**config.mk**
```make
export PLATFORM = asap7
export DESIGN_NAME = fir_sample_feeder
export DESIGN_NICKNAME = d
export VERILOG_FILES = /design/src/rtl/fir_sample_feeder.sv
export SDC_FILE = /design/constraint.sdc
export NUM_CORES = 1
export LEC_CHECK = 0
export BUFFER_PORTS_ARGS = -buffer_cell BUFx2_ASAP7_75t_R
export CAP_MARGIN = 10
export CORE_MARGIN = 1
export CORE_UTILIZATION = 60
export CORNER = TC
export CTS_BUF_LIST = BUFx8_ASAP7_75t_R
export DETAILED_ROUTE_END_ITERATION = 8
export GPL_TIMING_DRIVEN = 1
export PLACE_DENSITY = 0.84
export RECOVER_POWER = 50
export SLEW_MARGIN = 20
export SYNTH_ARGS = -nofsm -noshare
export SYNTH_HDL_FRONTEND = slang
export SYNTH_SLANG_ARGS = --single-unit
```
**constraint.sdc**
```tcl
# times in ps, capacitances in fF
create_clock -name iClk_12M -period 290 [get_ports iClk_12M]
set_input_delay 14.5 -clock iClk_12M [delete_from_list [all_inputs] [get_ports iClk_12M]]
set_output_delay 14.5 -clock iClk_12M [all_outputs]
set_load 2 [all_outputs]
```
**src/rtl/fir_sample_feeder.sv**
```systemverilog
// fir_sample_feeder: small sample FIFO that feeds a FIR filter at a fixed
// programmable rate. After enable it waits for the FIFO to prime, then it
// issues one accumulate strobe every (period+1) clocks. A strobe that finds
// the FIFO empty sends a zero sample and sets a sticky underrun flag.
module fir_sample_feeder #(
  parameter int DEPTH     = 4,  // FIFO entries, power of two, 2..16
  parameter int PRIME_LVL = 2   // FIFO level needed before the first strobe
) (
  input  logic                       iClk_12M,
  input  logic                       iRsn,
  input  logic                       iEnable,
  input  logic [7:0]                 iPeriod,
  input  logic                       iInValid,
  input  logic [2:0]                 iInData,
  output logic                       oInReady,
  input  logic                       iClrUnderrun,
  output logic                       oEnAcc,
  output logic [2:0]                 oFirIn,
  output logic                       oUnderrun,
  output logic [$clog2(DEPTH):0]     oLevel
);

  localparam int AW = $clog2(DEPTH);
  localparam int LW = AW + 1;

  typedef enum logic [1:0] {
    IDLE  = 2'd0,
    PRIME = 2'd1,
    RUN   = 2'd2
  } state_t;

  state_t          state_q, state_d;
  logic [AW-1:0]   wr_ptr_q, rd_ptr_q;
  logic [LW-1:0]   level_q;
  logic [7:0]      cnt_q, per_q;
  logic [2:0]      mem [DEPTH];

  logic            strobe;
  logic            run_entry;
  logic            fifo_empty;
  logic            push;
  logic            pop;

  // Flow control is decoded from the registered level only, so a pop on the
  // same edge never frees a slot for a push while full.
  assign oInReady   = (level_q != LW'(DEPTH));
  assign oLevel     = level_q;
  assign fifo_empty = (level_q == '0);
  assign push       = iInValid && oInReady;
  assign pop        = strobe && !fifo_empty;

  // Next-state decode plus the strobe decision and RUN-entry event.
  always_comb begin
    // NOTE: every output of this block gets a default first so no path through the case can infer a latch.
    state_d   = state_q;
    strobe    = 1'b0;
    run_entry = 1'b0;
    unique case (state_q)
      IDLE: begin
        if (iEnable) state_d = PRIME;
      end
      PRIME: begin
        if (!iEnable) begin
          state_d = IDLE;
        end else if (level_q >= LW'(PRIME_LVL)) begin
          state_d   = RUN;
          run_entry = 1'b1;
        end
      end
      RUN: begin
        // The strobe decision ignores iEnable, so a strobe due on the cycle
        // enable drops is still issued.
        strobe = (cnt_q == per_q);
        if (!iEnable) state_d = IDLE;
      end
      default: state_d = IDLE;
    endcase
  end

  // State register, FIFO pointers/level, rate counter and output registers.
  always_ff @(posedge iClk_12M) begin
    // NOTE: sequential state uses non-blocking assignments so every register samples pre-edge values.
    if (!iRsn) begin
      state_q   <= IDLE;
      wr_ptr_q  <= '0;
      rd_ptr_q  <= '0;
      level_q   <= '0;
      cnt_q     <= '0;
      per_q     <= '0;
      oEnAcc    <= 1'b0;
      oFirIn    <= '0;
      oUnderrun <= 1'b0;
    end else begin
      state_q <= state_d;

      if (push) wr_ptr_q <= wr_ptr_q + AW'(1);
      if (pop)  rd_ptr_q <= rd_ptr_q + AW'(1);

      unique case ({push, pop})
        2'b10:   level_q <= level_q + LW'(1);
        2'b01:   level_q <= level_q - LW'(1);
        default: level_q <= level_q;
      endcase

      // The period register re-latches at every interval boundary, so a
      // mid-run period change applies from the next interval.
      if (run_entry || strobe) begin
        cnt_q <= '0;
        per_q <= iPeriod;
      end else if (state_q == RUN) begin
        cnt_q <= cnt_q + 8'd1;
      end

      oEnAcc <= strobe;
      if (strobe) oFirIn <= fifo_empty ? 3'd0 : mem[rd_ptr_q];

      // Set has priority over clear.
      if (strobe && fifo_empty) begin
        oUnderrun <= 1'b1;
      end else if (iClrUnderrun) begin
        oUnderrun <= 1'b0;
      end
    end
  end

  // FIFO storage write port.
  always_ff @(posedge iClk_12M) begin
    // NOTE: the storage array has no reset; the pointers and level define which entries are valid.
    if (iRsn && push) mem[wr_ptr_q] <= iInData;
  end

endmodule

```
==> impl_metrics.yaml <==
timing:
  max_freq_mhz: 3533
  tns_ps: 0
  setup_violations: 0
  final.min_clock_period_ps: 283.0
  rsz0062_at_grt: "false"
  slew_headroom_pct: 60.51
  skew_ps: 2.543
  worst_slew_pin_slew_ps: 126.4
  hold_violations: 0
  final_max_slew_viol_count: 0
  period_share_pct: 97.60
logic_synthesis:
  syn_nets: 238
  synth_seq_area_share_pct: 43.20
  syn_area_um2: 29.70
  async_reset_ff_share_pct: 0
  ys.warnings.count: 1
  yosys.area.top_type: "DFFHQNx1"
  avgSynthCellArea_um2: 0.1338
  synth.most_common_cell: "DFFHQNx1"
  ys_seq_elements: 44
  synth-compound-area-share_pct: 17.08
  synth_top_area_share_pct: 43.20
  ys_types: 30
  synthTopCellsByArea: "DFFHQNx1, OA211x2, NAND2x1"
  synth_common_cells: "DFFHQNx1, INVx1, NAND2x1, OA211x2, AO21x1"
  synth_comb_area_leader: "simple AND/OR/NAND/NOR gates"
  yosys.area_share.xor_xnor_pct: 6.529
  synthAdderAreaFrac_pct: 0
  yosys.area_share.simple_pct: 27.00
  synthFlopType: "DFFHQNx1"
  synth_cells: 222
clock_tree:
  numClockSinks: 44
  numCtsBuffers: 5
  clk_latency_ps: 48
  cts_setup_buffers: 0
  root_buffer: "BUFx8"
  clkTransAtPathRegs_ps: 16
  clk_path_buf_depth: 2
  cts_max_level: 2
  cts_tree: "built"
worst_hold_path:
  hold_path_class: "in -> reg"
  hold_path.startpoint: "iEnable"
detailed_routing:
  ant_nets: 0
  finalWirelength_um: 496
  routedWlPerCell_um: 1.560
  drc: 0
  drt_pass1_iterations: 2
  vias: 2031
  first_iter_violations: 28
  vias_per_cell: 6.387
grt:
  grt_pass1_vias: 1933
  grt_start_max_net_pins: 38
  grt.overflow.total: 0
  grtUsageTotal_pct: 8.030
  grt_pass1_wl_um: 831
die:
  ios: 25
  die_x_um: 9.035
  rows: 25
  placeableCoreArea_um2: 47.02
  initial_core_util_pct: 63.16
  die_area_um2: 81.63
  die_h_um: 9.035
layout:
  finish.instance_area_um2: 34.99
  drive_above_1_share_pct: 41.42
  fill_cells: 244
  syn2layout_area_growth_pct: 17.82
  fin_nets: 283
  antennaDiodeCount: 0
power_and_ir_drop:
  ir_drop_v: 0.002945
  powerDensity_mw_per_mm2: 12490
  leakagePower_nw: 32.95
place:
  dp_hpwl_um: 354.8
  place.gp.congestion: 0.5146
  portBuffers: 24
  placed_area_um2: 33.10
setup_path:
  reg2reg_from: "per_q[5]$_SDFFE_PN0P_"
  end_kind: "flip-flop"
  cp.required_ps: 332
  cp_slowest_cell: "DFFHQNx1"
  max_stage_delay_ps: 59
  start_kind: "flip-flop"
  worstSetupStartpoint: "per_q[5]$_SDFFE_PN0P_"
  critPathMostFrequentCell: "OR3x1"
  worstPathArrival_ps: 325
  cp_max_fo: 10
  critical_path_class: "reg -> reg"
  crit_chain: "XOR2x2, OR3x1, OR3x1, OA21x2, OR2x2, OA211x2"
flow_run:
  drv_cap: 0
status:
  status: "completed"
-- final cells by class --
| cell class | count | area (um^2) | share of cell area, % |
|---|---|---|---|
| clock inverter | 2 | 0.08748 | 0.2500 |
| clock buffer | 6 | 1.050 | 3.000 |
| timing repair buffer | 45 | 3.383 | 9.667 |
| sequential | 44 | 12.83 | 36.67 |
| multi-input combinational | 146 | 15.09 | 43.13 |
| inverter | 25 | 1.094 | 3.125 |
| tap | 50 | 1.458 | 4.167 |
-- state kept, by name (all words and copies together) (netlist names), named ones only --
name / count
cnt_q: 8
mem: 12
oEnAcc: 1
oFirIn: 3
oLevel: 3
oUnderrun: 1
per_q: 8
rd_ptr_q: 2
state_q: 2
wr_ptr_q: 2
-- critical path: cells and delay by family (launching register included) --
family | cells | cell delay (ps)
AND/OR/NAND/NOR | 3 | 104
AO/OA/AOI/OAI | 2 | 81
flip-flops | 1 | 59
XOR/XNOR | 1 | 33
-- layout by cell type, fill, tap and decap left out --
master	n
BUFx2	38
OAI21x1	3
XNOR2x1	1
OAI22x1	1
XNOR2x2	5
OR3x2	1
OR2x2	5
AND2x2	15
AO21x1	15
AND4x1	12
XOR2x2	6
AO22x1	1
BUFx3	7
DFFHQNx1	44
NAND2x1	23
AND5x1	1
AO211x2	1
NOR3x1	1
OR3x1	10
OA21x2	5
AND3x1	4
OA211x2	19
INVx1	27
OR5x1	2
NOR2x1	12
AND3x2	1
BUFx8	6
OA222x2	1
AO21x2	1
-- cells by family after synthesis --
logic type | count (synthesis)
compound gates | 46
flops | 44
xor+xnor | 12
buf+inv | 33
simple gates | 87
-- path summary, 6_finish.rpt --
| path | endpoint | slack (ps) | cells past startpoint |
|---|---|---|---|
| setup / recovery | per_q[7]$_SDFFE_PN0P_ | 7 | 6 |
| hold / removal | state_q[0]$_SDFFE_PN0P_ | 3 | 3 |
| setup reg to reg | per_q[7]$_SDFFE_PN0P_ | 7 | 6 |
| hold reg to reg | flip-flop | 68 | 2 |
-- metal layers --
| metal | GRT usage, % | wire length (um) | vias to the layer above |
|---|---|---|---|
| M6 | 0 | 0 | 0 |
| M7 | 0 | 0 | - |
| M2 | 19.07 | 198 | 1065 |
| M1 | - | - | 843 |
| M3 | 15.05 | 229 | 107 |
| M4 | 2.552 | 51 | 16 |
| M5 | 2.563 | 15 | 0 |
-- per-stage QoR --
step	power, mW	instances	utilization (%)	hold WS, ps	worst slack [ps]
final	0.4370	318	74.42	3.372	6.971
after global routing	0.4483	318	74.42	3.142	0.5988
after CTS	0.4385	318	74.73	3.364	3.704
after detailed placement	0.3125	298	70.39	38.03	3.293
after global placement	0.3111	298	70.39	37.39	10.19
after floorplan	0.3005	222	-	18.11	7.634
-- power by group --
part / switching (mW) / leakage (nW) / internal [mW]
Clock: 0.0565 / 1.48 / 0.0716
Sequential: 0.0164 / 9.78 / 0.217
Combinational: 0.0319 / 21.7 / 0.0439
-- timing repair --
action,4_1_cts,5_1_grt
gates cloned,1,0
resized for setup,0,1
setup endpoints to repair,2,2
hold buffers,11,0
hold endpoints to repair,20,0
Power figures use the tool's default switching activity.
